--- src/rtl/count_bcd_reader.sv ---
// Latches an 18-bit counter magnitude plus its wrap flag and converts the
// magnitude to six packed BCD digits with a serial double-dabble engine.
module count_bcd_reader (
    input  logic        i_clk,
    input  logic        i_rst_n,
    input  logic        i_sel,
    input  logic [18:0] i_cnt_in,
    input  logic        i_start,
    output logic        o_busy,
    output logic        o_valid,
    output logic [23:0] o_bcd,
    output logic        o_ovf,
    output logic        o_unf
);

    typedef enum logic [1:0] {StIdle, StShift, StDone} state_t;

    state_t      r_state, w_state_next;
    logic [17:0] r_mag, w_mag_next;
    logic        r_wrap, w_wrap_next;
    logic        r_sel, w_sel_next;
    logic [23:0] r_scratch, w_scratch_next;
    logic [4:0]  r_cnt, w_cnt_next;
    logic [23:0] r_bcd, w_bcd_next;
    logic        r_ovf, w_ovf_next;
    logic        r_unf, w_unf_next;
    logic        r_busy;
    logic        r_valid;

    logic [23:0] w_adj;
    logic [23:0] w_shifted;
    logic        w_capture;

    always_comb begin
        w_adj = '0;
        for (int i = 0; i < 6; i++) begin
            w_adj[4*i +: 4] = (r_scratch[4*i +: 4] >= 4'd5) ?
                              r_scratch[4*i +: 4] + 4'd3 : r_scratch[4*i +: 4];
        end
        w_shifted = (w_adj << 1) | {23'd0, r_mag[17]};
    end

    // A START seen on the DONE exit edge starts the next conversion directly,
    // so a held START yields one result every 19 cycles.
    assign w_capture = i_start && ((r_state == StIdle) || (r_state == StDone));

    always_comb begin
        w_state_next   = r_state;
        w_mag_next     = r_mag;
        w_wrap_next    = r_wrap;
        w_sel_next     = r_sel;
        w_scratch_next = r_scratch;
        w_cnt_next     = r_cnt;
        w_bcd_next     = r_bcd;
        w_ovf_next     = r_ovf;
        w_unf_next     = r_unf;

        unique case (r_state)
            StIdle: ;
            StShift: begin
                w_scratch_next = w_shifted;
                w_mag_next     = r_mag << 1;
                w_cnt_next     = r_cnt + 5'd1;
                if (r_cnt == 5'd17) begin
                    w_bcd_next   = w_shifted;
                    w_ovf_next   = ~r_sel & r_wrap;
                    w_unf_next   = r_sel & r_wrap;
                    w_state_next = StDone;
                end
            end
            StDone:  w_state_next = StIdle;
            default: w_state_next = StIdle;
        endcase

        if (w_capture) begin
            w_mag_next     = i_cnt_in[17:0];
            w_wrap_next    = i_cnt_in[18];
            w_sel_next     = i_sel;
            w_scratch_next = '0;
            w_cnt_next     = '0;
            w_state_next   = StShift;
        end
    end

    always_ff @(posedge i_clk) begin
        if (!i_rst_n) begin
            r_state   <= StIdle;
            r_mag     <= '0;
            r_wrap    <= 1'b0;
            r_sel     <= 1'b0;
            r_scratch <= '0;
            r_cnt     <= '0;
            r_bcd     <= '0;
            r_ovf     <= 1'b0;
            r_unf     <= 1'b0;
            r_busy    <= 1'b0;
            r_valid   <= 1'b0;
        end else begin
            r_state   <= w_state_next;
            r_mag     <= w_mag_next;
            r_wrap    <= w_wrap_next;
            r_sel     <= w_sel_next;
            r_scratch <= w_scratch_next;
            r_cnt     <= w_cnt_next;
            r_bcd     <= w_bcd_next;
            r_ovf     <= w_ovf_next;
            r_unf     <= w_unf_next;
            r_busy    <= (w_state_next != StIdle);
            r_valid   <= (w_state_next == StDone);
        end
    end

    assign o_busy  = r_busy;
    assign o_valid = r_valid;
    assign o_bcd   = r_bcd;
    assign o_ovf   = r_ovf;
    assign o_unf   = r_unf;

endmodule

--- config.mk ---
export PLATFORM = ihp-sg13g2
export DESIGN_NAME = count_bcd_reader
export DESIGN_NICKNAME = d
export VERILOG_FILES = /design/src/rtl/count_bcd_reader.sv
export SDC_FILE = /design/constraint.sdc
export NUM_CORES = 1
export LEC_CHECK = 0
export ABC_AREA = 1
export BUFFER_PORTS_ARGS = -buffer_cell sg13g2_buf_2
export CORE_MARGIN = 25
export CORE_UTILIZATION = 57
export CTS_CLUSTER_SIZE = 4
export DETAILED_ROUTE_END_ITERATION = 10
export PLACE_DENSITY_LB_ADDON = 0.2
export REMOVE_ABC_BUFFERS = 1
export SYNTH_ARGS = -nofsm -noshare
export SYNTH_HDL_FRONTEND = slang
export SYNTH_SLANG_ARGS = --single-unit
--- constraint.sdc ---
create_clock -name i_clk -period 1.2 [get_ports i_clk]
set_clock_uncertainty 0.05 [all_clocks]
set_input_delay 0.12 -clock i_clk [delete_from_list [all_inputs] [get_ports i_clk]]
set_output_delay 0.12 -clock i_clk [all_outputs]
set_load 0.01 [all_outputs]
--- ihp-sg13g2_excerpts/config.mk ---
# Excerpt of ihp-sg13g2/config.mk
# The design's config.mk overrides what is set with ?=.
export DONT_USE_CELLS += \
sg13g2_lgcp_1 \
sg13g2_sighold \
sg13g2_slgcp_1 \
sg13g2_dfrbp_2
export MIN_ROUTING_LAYER    ?= Metal2
export MAX_ROUTING_LAYER    ?= Metal5
--- ihp-sg13g2_excerpts/tech.lef ---
# Excerpt of ihp-sg13g2/lef/sg13g2_tech.lef
LAYER Metal2
  TYPE ROUTING ;
  DIRECTION VERTICAL ;
  PITCH 0.48 ;
  WIDTH 0.20 ;
END Metal2
LAYER Metal3
  TYPE ROUTING ;
  DIRECTION HORIZONTAL ;
  PITCH 0.42 ;
  WIDTH 0.20 ;
END Metal3
LAYER Metal4
  TYPE ROUTING ;
  DIRECTION VERTICAL ;
  PITCH 0.48 ;
  WIDTH 0.20 ;
END Metal4
LAYER Metal5
  TYPE ROUTING ;
  DIRECTION HORIZONTAL ;
  PITCH 0.42 ;
  WIDTH 0.20 ;
END Metal5
# Excerpt of ihp-sg13g2/lef/sg13g2_stdcell.lef
SITE CoreSite
  CLASS CORE ;
  SIZE 0.48 BY 3.78 ;
END CoreSite
--- ihp-sg13g2_excerpts/setRC.tcl ---
# Excerpt of ihp-sg13g2/setRC.tcl
# kohm/um and pF/um, for estimates until the routed wires are extracted.
set_layer_rc -layer Metal2 -resistance 2.53519E-03 -capacitance 1.69121E-04
set_layer_rc -layer Metal3 -resistance 1.54329E-03 -capacitance 1.82832E-04
set_layer_rc -layer Metal4 -resistance 6.31424E-04 -capacitance 1.66454E-04
set_layer_rc -layer Metal5 -resistance 6.84051E-04 -capacitance 8.57431E-05
set_wire_rc -signal -resistance 2.07259E-03 -capacitance 1.73072E-04
set_wire_rc -clock -resistance 2.48603E-03 -capacitance 1.44812E-04
--- ihp-sg13g2_excerpts/cells.lib ---
/* An excerpt, not the whole library; the values are those that the flow read. It holds, for a
   selection of cell families, the type with the most total area after synthesis of the first run.
   Some cells of the worst setup path after synthesis of the first run are included. Delay tables
   are given for some arcs of that path, cut to the rows and columns near its slews and loads. Other
   cells, attributes and tables are omitted. */
/* ihp-sg13g2/lib/sg13g2_stdcell_typ_1p20V_25C.lib */
library (sg13g2_stdcell_typ_1p20V_25C) {
  delay_model : table_lookup;
  capacitive_load_unit (1,pf);
  leakage_power_unit : "1pW";
  time_unit : "1ns";
  voltage_unit : "1V";
  input_threshold_pct_fall : 50;
  input_threshold_pct_rise : 50;
  nom_temperature : 25;
  nom_voltage : 1.2;
  output_threshold_pct_fall : 50;
  output_threshold_pct_rise : 50;
  slew_lower_threshold_pct_fall : 20;
  slew_lower_threshold_pct_rise : 20;
  slew_upper_threshold_pct_fall : 80;
  slew_upper_threshold_pct_rise : 80;
  operating_conditions (sg13g2_stdcell_typ_1p20V_25C) {
    process : 1;
    temperature : 25;
    voltage : 1.2;
  }
  lu_table_template (TIMING_DELAY_7x7ds1) {
    variable_1 : input_net_transition;
    variable_2 : total_output_net_capacitance;
  }
  cell (sg13g2_a21oi_1) {
    area : 9.072;
    cell_leakage_power : 114.477;
    pin (Y) {
      direction : "output";
      function : "!((A1*A2)+B1)";
      timing () {
        related_pin : "A1";
        timing_sense : negative_unate;
        timing_type : combinational;
        cell_rise (TIMING_DELAY_7x7ds1) {
          index_1 ("0.0186, 0.0966");
          index_2 ("0.001, 0.0234, 0.039");
          values ( \
            "0.0469102, 0.178703, 0.268736", \
            "0.0726478, 0.211162, 0.301619" \
          );
        }
      }
    }
    pin (A1) {
      direction : "input";
      capacitance : 0.00301392;
    }
    pin (A2) {
      direction : "input";
      capacitance : 0.00304949;
    }
    pin (B1) {
      direction : "input";
      capacitance : 0.00287829;
    }
  }
  cell (sg13g2_buf_4) {
    area : 14.5152;
    pin (X) {
      direction : "output";
      function : "A";
      timing () {
        related_pin : "A";
        timing_sense : positive_unate;
        timing_type : combinational;
        cell_fall (TIMING_DELAY_7x7ds1) {
          index_1 ("0.0186, 0.0966");
          index_2 ("0.001, 0.0936, 0.156");
          values ( \
            "0.0624446, 0.126646, 0.162059", \
            "0.0998451, 0.165055, 0.200625" \
          );
        }
      }
    }
    pin (A) {
      direction : "input";
      capacitance : 0.00370215;
    }
  }
  cell (sg13g2_dfrbpq_1) {
    area : 48.9888;
    cell_leakage_power : 510.516;
    pin (Q) {
      direction : "output";
      function : "IQ";
      timing () {
        related_pin : "CLK";
        timing_sense : non_unate;
        timing_type : rising_edge;
        cell_fall (TIMING_DELAY_7x7ds1) {
          index_1 ("0.0186, 0.0966");
          index_2 ("0.001, 0.0234");
          values ( \
            "0.154285, 0.209118", \
            "0.191894, 0.246853" \
          );
        }
      }
    }
    pin (CLK) {
      direction : "input";
      capacitance : 0.00276968;
    }
    pin (D) {
      direction : "input";
      capacitance : 0.00141962;
    }
    pin (RESET_B) {
      direction : "input";
      capacitance : 0.00508666;
    }
    ff (IQ,IQN) {
      clear : "RESET_B'";
      clocked_on : "CLK";
      next_state : "D";
    }
  }
  cell (sg13g2_inv_1) {
    area : 5.4432;
    cell_leakage_power : 63.0032;
    pin (Y) {
      direction : "output";
      function : "!(A)";
    }
    pin (A) {
      direction : "input";
      capacitance : 0.00286745;
    }
  }
  cell (sg13g2_inv_2) {
    area : 7.2576;
    pin (Y) {
      direction : "output";
      function : "!(A)";
      timing () {
        related_pin : "A";
        timing_sense : negative_unate;
        timing_type : combinational;
        cell_rise (TIMING_DELAY_7x7ds1) {
          index_1 ("0.0186, 0.0966");
          index_2 ("0.001, 0.0468");
          values ( \
            "0.0178818, 0.0843021", \
            "0.0336635, 0.126716" \
          );
        }
      }
    }
    pin (A) {
      direction : "input";
      capacitance : 0.00567488;
    }
  }
  cell (sg13g2_nand3_1) {
    area : 9.072;
    pin (Y) {
      direction : "output";
      function : "!(A*B*C)";
      timing () {
        related_pin : "B";
        timing_sense : negative_unate;
        timing_type : combinational;
        cell_fall (TIMING_DELAY_7x7ds1) {
          index_1 ("0.0186, 0.0966");
          index_2 ("0.001, 0.0234");
          values ( \
            "0.0533148, 0.188643", \
            "0.0793009, 0.223065" \
          );
        }
      }
    }
    pin (A) {
      direction : "input";
      capacitance : 0.00287977;
    }
    pin (B) {
      direction : "input";
      capacitance : 0.00300949;
    }
    pin (C) {
      direction : "input";
      capacitance : 0.00297917;
    }
  }
  cell (sg13g2_nor2_2) {
    area : 10.8864;
    pin (Y) {
      direction : "output";
      function : "!(A+B)";
      timing () {
        related_pin : "A";
        timing_sense : negative_unate;
        timing_type : combinational;
        cell_rise (TIMING_DELAY_7x7ds1) {
          index_1 ("0.0186, 0.0966");
          index_2 ("0.001, 0.0234");
          values ( \
            "0.0393946, 0.106203", \
            "0.0627281, 0.136898" \
          );
        }
      }
    }
    pin (A) {
      direction : "input";
      capacitance : 0.00580332;
    }
    pin (B) {
      direction : "input";
      capacitance : 0.00560432;
    }
  }
  cell (sg13g2_nor2b_1) {
    area : 9.072;
    cell_leakage_power : 130.258;
    pin (Y) {
      direction : "output";
      function : "!(A+!B_N)";
    }
    pin (A) {
      direction : "input";
      capacitance : 0.00292348;
    }
    pin (B_N) {
      direction : "input";
      capacitance : 0.00226593;
    }
  }
  cell (sg13g2_o21ai_1) {
    area : 9.072;
    cell_leakage_power : 126.64;
    pin (Y) {
      direction : "output";
      function : "!((A1+A2)*B1)";
    }
    pin (A1) {
      direction : "input";
      capacitance : 0.00337155;
    }
    pin (A2) {
      direction : "input";
      capacitance : 0.0033406;
    }
    pin (B1) {
      direction : "input";
      capacitance : 0.00320963;
    }
  }
}
After elaboration in Yosys (flattened, before gate mapping)
Cells that the tools add are included.
Widths: inputs -> output; s select.

operators by class
  add/subtract/negate cells = 7
  magnitude comparators = 6
  equality and inequality tests = 4
  multiplexer cells = 11
  bitwise gates (word level) = 5
  reductions and logical operators = 7

operators by type and width
  kind                 number
  $mux 18              2
  $ge 4x3->1 const B   6
  $or 24x1->24         1
  $add 4x2->4 const B  5
  $mux 4               5
  $add 5x1->5 const B  1
  $eq 5x5->1 const B   1
  $eq 2x2->1 const B   2
  $mux 2               2
  $pmux 2 s2           1
  $reduce_bool 2->1    2
  $add 3x2->3 const B  1
  $mux 3               1
  $and 1x1->1          2
  $eq 2x1->1 const B   1
  $logic_not 2->1      1
  $not 1->1            2
  $reduce_and 2->1     1
  $reduce_or 2->1      1
  $logic_and 1x1->1    1
  $logic_or 1x1->1     1

word-level totals
  bits in registers = 79
  input bits = 23

Logic depth before layout (Yosys ltp)
Gate-level depths: netlist of the first run.

  depth after elaboration = 5
  mapped depth = 8
  gate-level depth less buffers = 7

Worst setup path after synthesis of the first run
Ideal clock, no wire load.

  path kind = flip-flop to flip-flop
  start point = reg r_state[1]
  end point = reg r_bcd[11], in the netlist o_bcd[11]
  library setup time = 0.126 ns
  data arrival time = 0.773 ns
  required time = 1.024 ns
  path slack = 0.251 ns
  cell stages (with the launch flop) = 8
  buffers on the path = 2
  clock period less this slack = 0.949 ns
  cells stage by stage = dfrbpq_1 > nor2_2 > nand3_1 > buf_4 > inv_2 > buf_2 > nand2_1 > a21oi_1

on the way
  longest elaborated chain between the ends = 2

ends and longest elaborated chain
  what                        RTL line  text
  start: declaration          18        state_t r_state, w_state_next;
  start signal: assignment    87        r_state <= StIdle;
  start signal: assignment    99        r_state <= w_state_next;
  $eq 2x1->1                  58        unique case (r_state)
  $reduce_and 2->1 (no line)  n/a
  end signal: assignment      105       r_bcd <= w_bcd_next;
  end: declaration            24        logic [23:0] r_bcd, w_bcd_next;

No other way between the ends.
A chain may end at the register's enable or synchronous reset.

Final worst setup path of the first run
  start point = reg r_state[0]
  end point = reg r_mag[4]

on the way
  longest elaborated chain between the ends = 4
  elaborated cells on any way between the ends = 7
  those cells by class = eq/ne (2); mux (1); reduce/logical (4)

ends and longest elaborated chain
  what                                                  RTL line  text
  $eq 2x2->1 / $logic_not 2->1 (equally long branches)  45        assign w_capture = i_start && ((r_state == StIdle) || (r_state == StDone));
  $logic_or 1x1->1                                      45
  $logic_and 1x1->1                                     45
  $mux 18 / $reduce_bool 2->1 (equally long branches)   n/a
  end signal: assignment                                100       r_mag <= w_mag_next;
  end: declaration                                      19        logic [17:0] r_mag, w_mag_next;

Parallel ways exist; a longest one is shown, timed or not.

The excerpt's cells in the synthesized netlist of the first run
cells by type
  library cell      number  area of all instances (um^2)
  dfrbpq_1          78      3821.1
  o21ai_1           49      444.5
  a21oi_1           48      435.5
  nor2b_1           39      353.8
  inv_1             56      304.8
  nand3_1           5       45.4
  nor2_2            4       43.5
  buf_4             2       29.0
  inv_2             4       29.0
  other types (11)  159     1418.8
  total             444     6925.5

Slew, load and delay along the worst setup path after synthesis of the first run
Ideal clock, no wire load.

start of the path
  path kind = flip-flop to flip-flop
  launch clock arrival = 0.0000 ns

arcs
  library cell  arc       edges         input transition (ns)  fanout  output load (pF)  arc delay (ns)
  dfrbpq_1      CLK to Q  rise to fall  0.0000                 3       0.0187            0.1885
  nor2_2        A to Y    fall to rise  0.0651                 6       0.0187            0.1095
  nand3_1       B to Y    rise to fall  0.0966                 1       0.0036            0.0956
  buf_4         A to X    fall to fall  0.0693                 9       0.0307            0.1075
  inv_2         A to Y    fall to rise  0.0394                 4       0.0117            0.0392
  buf_2         A to X    rise to rise  0.0346                 10      0.0328            0.1126
  nand2_1       B to Y    rise to fall  0.0771                 1       0.0030            0.0629
  a21oi_1       A1 to Y   fall to rise  0.0413                 1       0.0014            0.0568

end of the path
  data arrival time = 0.7727 ns
  required time = 1.0237 ns
  path slack = 0.2510 ns

==> results of run 1 <==
-- worst paths after layout --
kind                            slack [ps]         to        from  cells past startpoint
worst max-delay path                    70   r_mag[4]  r_state[0]                      6
worst min-delay path                    70  o_bcd[17]     i_rst_n                      4
worst min register to register         250  o_bcd[23]   o_bcd[23]                      2
worst max register to register          70   r_mag[4]  r_state[0]                      6
-- sequential cells by signal, indices dropped and copies added, names as in the netlist, 2 cells and up --
signal     cells
o_bcd         24
r_cnt          5
r_mag         18
r_scratch     24
r_state        2
-- cell families after synthesis --
kind of cell    synth area share
compound gates             0.162
xor+xnor                  0.0231
buf+inv                   0.0762
flops                      0.552
other cells              0.00105
simple gates               0.186
-- layout by cell type (no fill, tap or decap), drive strengths merged --
| master | Yosys | routed |
|---|---|---|
| nor3 | 26 | 26 |
| a22oi | 2 | 2 |
| xnor2 | 11 | 11 |
| and2 | 1 | 1 |
| tiehi | 1 | 78 |
| nor2b | 39 | 39 |
| nor2 | 49 | 49 |
| a221oi | 15 | 15 |
| dfrbpq | 78 | 78 |
| dlygate4sd3 | 0 | 20 |
| inv | 60 | 62 |
| buf | 23 | 117 |
| a21oi | 48 | 48 |
| nand2 | 37 | 37 |
| o21ai | 49 | 49 |
| nand3 | 5 | 5 |
-- timing repair --
action                                  in CTS  in global routing
endpoints found under the hold margin       20                  0
endpoints found under the setup margin       0                 22
hold buffers                                20                  0
resized for setup                            0                  8
-- metrics by stage --
| stage | total power [uW] | std cells | worst slack (ps) | area, sq um |
|---|---|---|---|---|
| after global placement | 4130 | 598 | 125 | 8170 |
| after floorplan | 3990 | 498 | -957 | 7290 |
| final | 5840 | 637 | 73.7 | 8920 |
| after CTS | 5850 | 637 | 25.4 | 8900 |
| after detailed placement | 4140 | 598 | 41.6 | 8170 |
| after global routing | 6030 | 637 | 8.32 | 8920 |
-- routing by layer --
metal / track usage / vias to the layer above / wire, um / share of wire
Metal5: 0 / - / 0 / 0
Metal4: 0.00279 / 0 / 655 / 0.049
Metal3: 0.105 / 131 / 5380 / 0.40
Metal2: 0.192 / 1467 / 7360 / 0.55
Metal1: - / 1823 / - / -
-- worst max-delay path, delay by kind of cell (launching register included) --
kind,cells,cell delay (ps)
AO/OA/AOI/OAI,2,260
buffers and inverters,3,410
flip-flops,1,190
AND/OR/NAND/NOR,1,50
-- power by group through the flow --
stage | Combinational [uW] | Clock [uW] | Sequential, uW
2_1_floorplan | 255 | 0 | 3730
3_3_place_gp | 388 | 0 | 3740
6_report | 455 | 1670 | 3710
4_1_cts | 441 | 1700 | 3710
5_1_grt | 506 | 1810 | 3720
3_5_place_dp | 399 | 0 | 3750
-- layout make-up --
class / count / area (sq um) / share of cell area
clock inverter: 2 / 10.9 / 0.00122
sequential: 78 / 3820 / 0.428
multi-input combinational: 282 / 2580 / 0.290
clock buffer: 17 / 392 / 0.0439
inverter: 60 / 334 / 0.0374
timing repair buffer: 120 / 1220 / 0.136
tie: 78 / 566 / 0.0634
==> out/metrics.csv, run 1 <==
stage,metric,value,unit
floorplanning,Die Height,160,um
critical_path,"critical path, cell by cell",inv_2 -> nand2_1 -> buf_1 -> buf_1 -> o21ai_1 -> a221oi_1,
floorplanning,Die X,160,um
global_routing,initial antenna violation count,0,
synth,largest area contributor in the netlist,dfrbpq_1,
critical_path,Critical Path RT,1330,ps
timing,Slew headroom,0.916,
critical_path,CP Capture Type,register,
synth,post-synthesis register bit count,78,
placement,dpl hpwl,10.3,mm
placement,IO buf count,50,
detailed_routing,via count of the routed design,3421,
clocking,clk buf depth,2,
critical_path,crit path kind,register to register,
power_and_ir_drop,VDD IR max,0.0263,V
timing,Final Hold Viols,0,
layout,Syn-to-layout area delta,28.8,%
critical_path,CP max stage cell,buf_1,
detailed_routing,Starting DRT DRC Count,260,
detailed_routing,Routed wire per std cell,21.0,um
clocking,worst skew pair latency,340,ps
floorplanning,floorplan row count,28,
floorplanning,die footprint,25700,sq um
timing,setup_tns,0,ps
clocking,clk slew on worst S/H paths,30,ps
timing,fin crit share,0.939,
clocking,Clock Sink Count,78,
floorplanning,Core Region,11600,sq um
placement,RePlAce Congestion,0.496,
detailed_routing,ANT nets after route,0,
layout,nets@finish,660,
power_and_ir_drop,leakage,0.222,uW
run_status,failing checks,max-fanout violations,
timing,minimum clock period,1130,ps
layout,Layout fillers,492,
power_and_ir_drop,Pint,4860,uW
global_routing,first-pass GRT wire length,21.3,mm
timing,measured slew at the worst slew-check pin,210,ps
critical_path,CP arrival,1260,ps
detailed_routing,Remaining DRCs,0,
global_routing,largest net degree at the start of global routing,17,
critical_path,CP max stage delay,200,ps
timing,final setup fails,0,
clocking,CTS Buf Count,17,
floorplanning,tap cells,0,
timing,Max Freq,0.888,GHz
min_path,Hold Crit Class,input pin to register,
synth,synth warn,1,
synth,part of the Yosys area used for sequential elements,0.552,
run_status,outcome,"complete, but fails checks",
timing,Worst Hold Margin,66.6,ps
critical_path,crit-path max FO,8,
timing,pins over their fanout limit,1,
timing,"Slew Viols, Final",0,
power_and_ir_drop,Seq pwr share,0.636,
floorplanning,IO Pins,51,
synth,Post-synth top cells,"78 x dfrbpq_1, 56 x inv_1, 49 x o21ai_1",
detailed_routing,DR pass1 iterations,4,
detailed_routing,post-DR vias/cell,5.37,
synth,"Avg Cell Area, Syn",15.6,sq um
synth,top-area cell type share of the netlist area,0.552,
detailed_routing,routed wire length,13.4,mm
critical_path,CP Launch Type,register,
global_routing,vias in the first global route,3345,
timing,RSZ-0062 raised after global routing,false,
synth,ys flop type,dfrbpq_1,
global_routing,gr usage total,0.0723,
power_and_ir_drop,power density over the cells,654,nW/um^2
synth,Synth cell types,20,
layout,share of cells above drive strength 1,0.144,
power_and_ir_drop,Net Switching,974,uW
power_and_ir_drop,Clock Power Share,0.286,
clocking,postcts setup bufs,0,
clocking,CTS root buf,buf_4,
clocking,H-tree depth,4,
synth,synthesized area,6930,sq um
synth,top post-synthesis cells by area,"dfrbpq_1 55%, o21ai_1 6.4%, a21oi_1 6.3%",
power_and_ir_drop,switch share,0.167,
clocking,CTS tree,done,
floorplanning,Initial Util,0.598,
synth,Post-Syn Instances,444,
global_routing,total grt overflow,0,
flow_run,max cap viols,0,
synth,top-count cell post-synth,dfrbpq_1,
critical_path,Crit path top cell by count,buf_1,
power_and_ir_drop,power share of the combinational group,0.078,
layout,"Core Util, Final",0.770,
layout,n_diodes,0,
Power figures use the tool's default switching activity.
==> run 2: changes to the inputs <==
Settings changed: BUFFER_PORTS_ARGS -buffer_cell sg13g2_buf_2 to -buffer_cell sg13g2_buf_4.
==> out/metrics.csv, run 2 (synthesis results as in run 1) <==
stage,metric,value,unit,change
layout,"Core Util, Final",0.786,,+0.0161
detailed_routing,Starting DRT DRC Count,258,,-0.77%
critical_path,CP Launch Type,register,,
power_and_ir_drop,switch share,0.168,,+0.00161
placement,RePlAce Congestion,0.493,,-0.50%
critical_path,crit-path max FO,8,,unchanged
timing,final setup fails,0,,unchanged
critical_path,"critical path, cell by cell",inv_2 -> nand2_1 -> buf_1 -> buf_1 -> o21ai_1 -> a221oi_1,,
global_routing,largest net degree at the start of global routing,17,,unchanged
timing,Final Hold Viols,0,,unchanged
clocking,CTS tree,done,,
timing,fin crit share,0.920,,-0.0185
global_routing,first-pass GRT wire length,22.1,mm,+3.9%
layout,n_diodes,0,,unchanged
global_routing,gr usage total,0.0749,,+0.00256
clocking,clk buf depth,2,,unchanged
layout,Syn-to-layout area delta,31.5,%,
clocking,CTS Buf Count,17,,unchanged
timing,minimum clock period,1100,ps,-22.2 ps
floorplanning,Die X,160,um,unchanged
global_routing,total grt overflow,0,,unchanged
placement,IO buf count,50,,unchanged
placement,dpl hpwl,10.2,mm,-1.0%
detailed_routing,ANT nets after route,0,,unchanged
detailed_routing,DR pass1 iterations,4,,unchanged
power_and_ir_drop,VDD IR max,0.00864,V,-67%
power_and_ir_drop,Net Switching,986,uW,+1.3%
power_and_ir_drop,power share of the combinational group,0.080,,+0.002
layout,nets@finish,653,,-1.1%
flow_run,max cap viols,0,,unchanged
floorplanning,tap cells,0,,unchanged
clocking,clk slew on worst S/H paths,30,ps,about the same
clocking,postcts setup bufs,0,,unchanged
run_status,failing checks,max-fanout violations,,
timing,Slew headroom,0.903,,-0.0133
layout,Multi-input gate area,2580,sq um,-0.28%
detailed_routing,routed wire length,13.8,mm,+2.8%
layout,final instance area,9110,sq um,+2.1%
critical_path,CP max stage delay,200,ps,about the same
clocking,H-tree depth,4,,unchanged
floorplanning,Die Height,160,um,unchanged
clocking,worst skew pair latency,330,ps,about the same
layout,Reg area,3820,sq um,unchanged
critical_path,crit path kind,register to register,,
timing,pins over their fanout limit,1,,unchanged
critical_path,CP max stage cell,buf_1,,
power_and_ir_drop,power density over the cells,642,nW/um^2,-1.8%
floorplanning,IO Pins,51,,unchanged
power_and_ir_drop,Clock Power Share,0.286,,about the same
timing,"Slew Viols, Final",0,,unchanged
layout,share of cells above drive strength 1,0.140,,-0.00474
detailed_routing,Routed wire per std cell,21.8,um,+3.9%
clocking,Clock Sink Count,78,,unchanged
critical_path,CP Capture Type,register,,
power_and_ir_drop,leakage,0.221,uW,-0.43%
layout,Layout fillers,459,,-6.7%
clocking,CTS root buf,buf_4,,
global_routing,vias in the first global route,3475,,+3.9%
placement,Post-DP Area,8370,sq um,+2.4%
floorplanning,Initial Util,0.598,,unchanged
layout,most frequent cells in the layout,"78 x dfrbpq_1, 78 x tiehi, 57 x inv_1, 53 x buf_4, 49 x o21ai_1",,
run_status,outcome,"complete, but fails checks",,
detailed_routing,Remaining DRCs,0,,unchanged
power_and_ir_drop,Seq pwr share,0.634,,-0.002
floorplanning,floorplan row count,28,,unchanged
critical_path,Critical Path RT,1330,ps,about the same
critical_path,Crit path top cell by count,buf_1,,
timing,measured slew at the worst slew-check pin,243,ps,+33.3 ps
global_routing,initial antenna violation count,0,,unchanged
detailed_routing,via count of the routed design,3447,,+0.76%
floorplanning,Core Region,11600,sq um,unchanged
timing,Max Freq,0.906,GHz,+2.0%
floorplanning,die footprint,25700,sq um,unchanged
detailed_routing,post-DR vias/cell,5.47,,+1.9%
power_and_ir_drop,Pint,4870,uW,about the same
min_path,Hold Crit Class,input pin to register,,
timing,RSZ-0062 raised after global routing,false,,
critical_path,CP arrival,1230,ps,-30 ps
## run 2: changes by cell type in the layout (fill, tap and decap cells not counted), moves of 2 or more
cell,before,now
buf_1,37,33
buf_2,59,7
buf_4,2,53
buf_8,19,17
## run 2: through the flow
stage          power [uW]  setup WS (ps)  hold WS (ps)  std cells  TNS (ps)
2_1_floorplan        3990           -957           157        498    -30010
3_3_place_gp         4130            128           237        591         0
3_5_place_dp         4150           60.0           238        591         0
4_1_cts              5850           58.1          5.80        630         0
5_1_grt              6040           2.80          25.2        630         0
6_report             5850           95.8          16.2        630         0
## run 2: path summary, 6_finish.rpt
kind	slack (ps)	from	depth (start not counted)	endpoint
setup / recovery	100	r_state[0]	6	r_mag[9]
hold / removal	20	i_cnt_in[1]	5	r_mag[1]
setup reg to reg	100	r_state[0]	6	r_mag[9]
hold reg to reg	250	r_mag[16]	2	r_mag[16]
## run 2: worst max-delay path, delay by kind of cell (launching register included)
kind	cells	cell delay, ps
AO/OA/AOI/OAI	2	240
AND/OR/NAND/NOR	1	50
flip-flops	1	190
buffers and inverters	3	420
## run 2: what timing repair did
action / CTS / global route
hold buffers: 20 / 0
resized for setup: 0 / 4
endpoints found under the setup margin: 0 / 11
hold endpoints to repair: 24 / 0
## run 2: layout make-up
class                   instances  area share
flip-flops and latches         78       0.419
multi-input cells             282       0.283
repair buffers                113       0.155
tie cells                      78      0.0621
clock buffers                  17      0.0430
inverters                      60      0.0368
clock inverters                 2     0.00119
## run 2: power groups by stage
stage	Clock, uW	Sequential (uW)	Combinational (uW)
6_report	1670	3710	468
5_1_grt	1800	3720	519
4_1_cts	1690	3710	450
3_5_place_dp	0	3740	406
3_3_place_gp	0	3740	389
2_1_floorplan	0	3730	255
## run 2: routing by layer
layer / wire [um] / global-route usage / vias up
Metal3: 5610 / 0.112 / 92
Metal2: 7660 / 0.197 / 1534
Metal1: - / - / 1819
Metal4: 495 / 0 / 2
Metal5: 0 / 0 / -
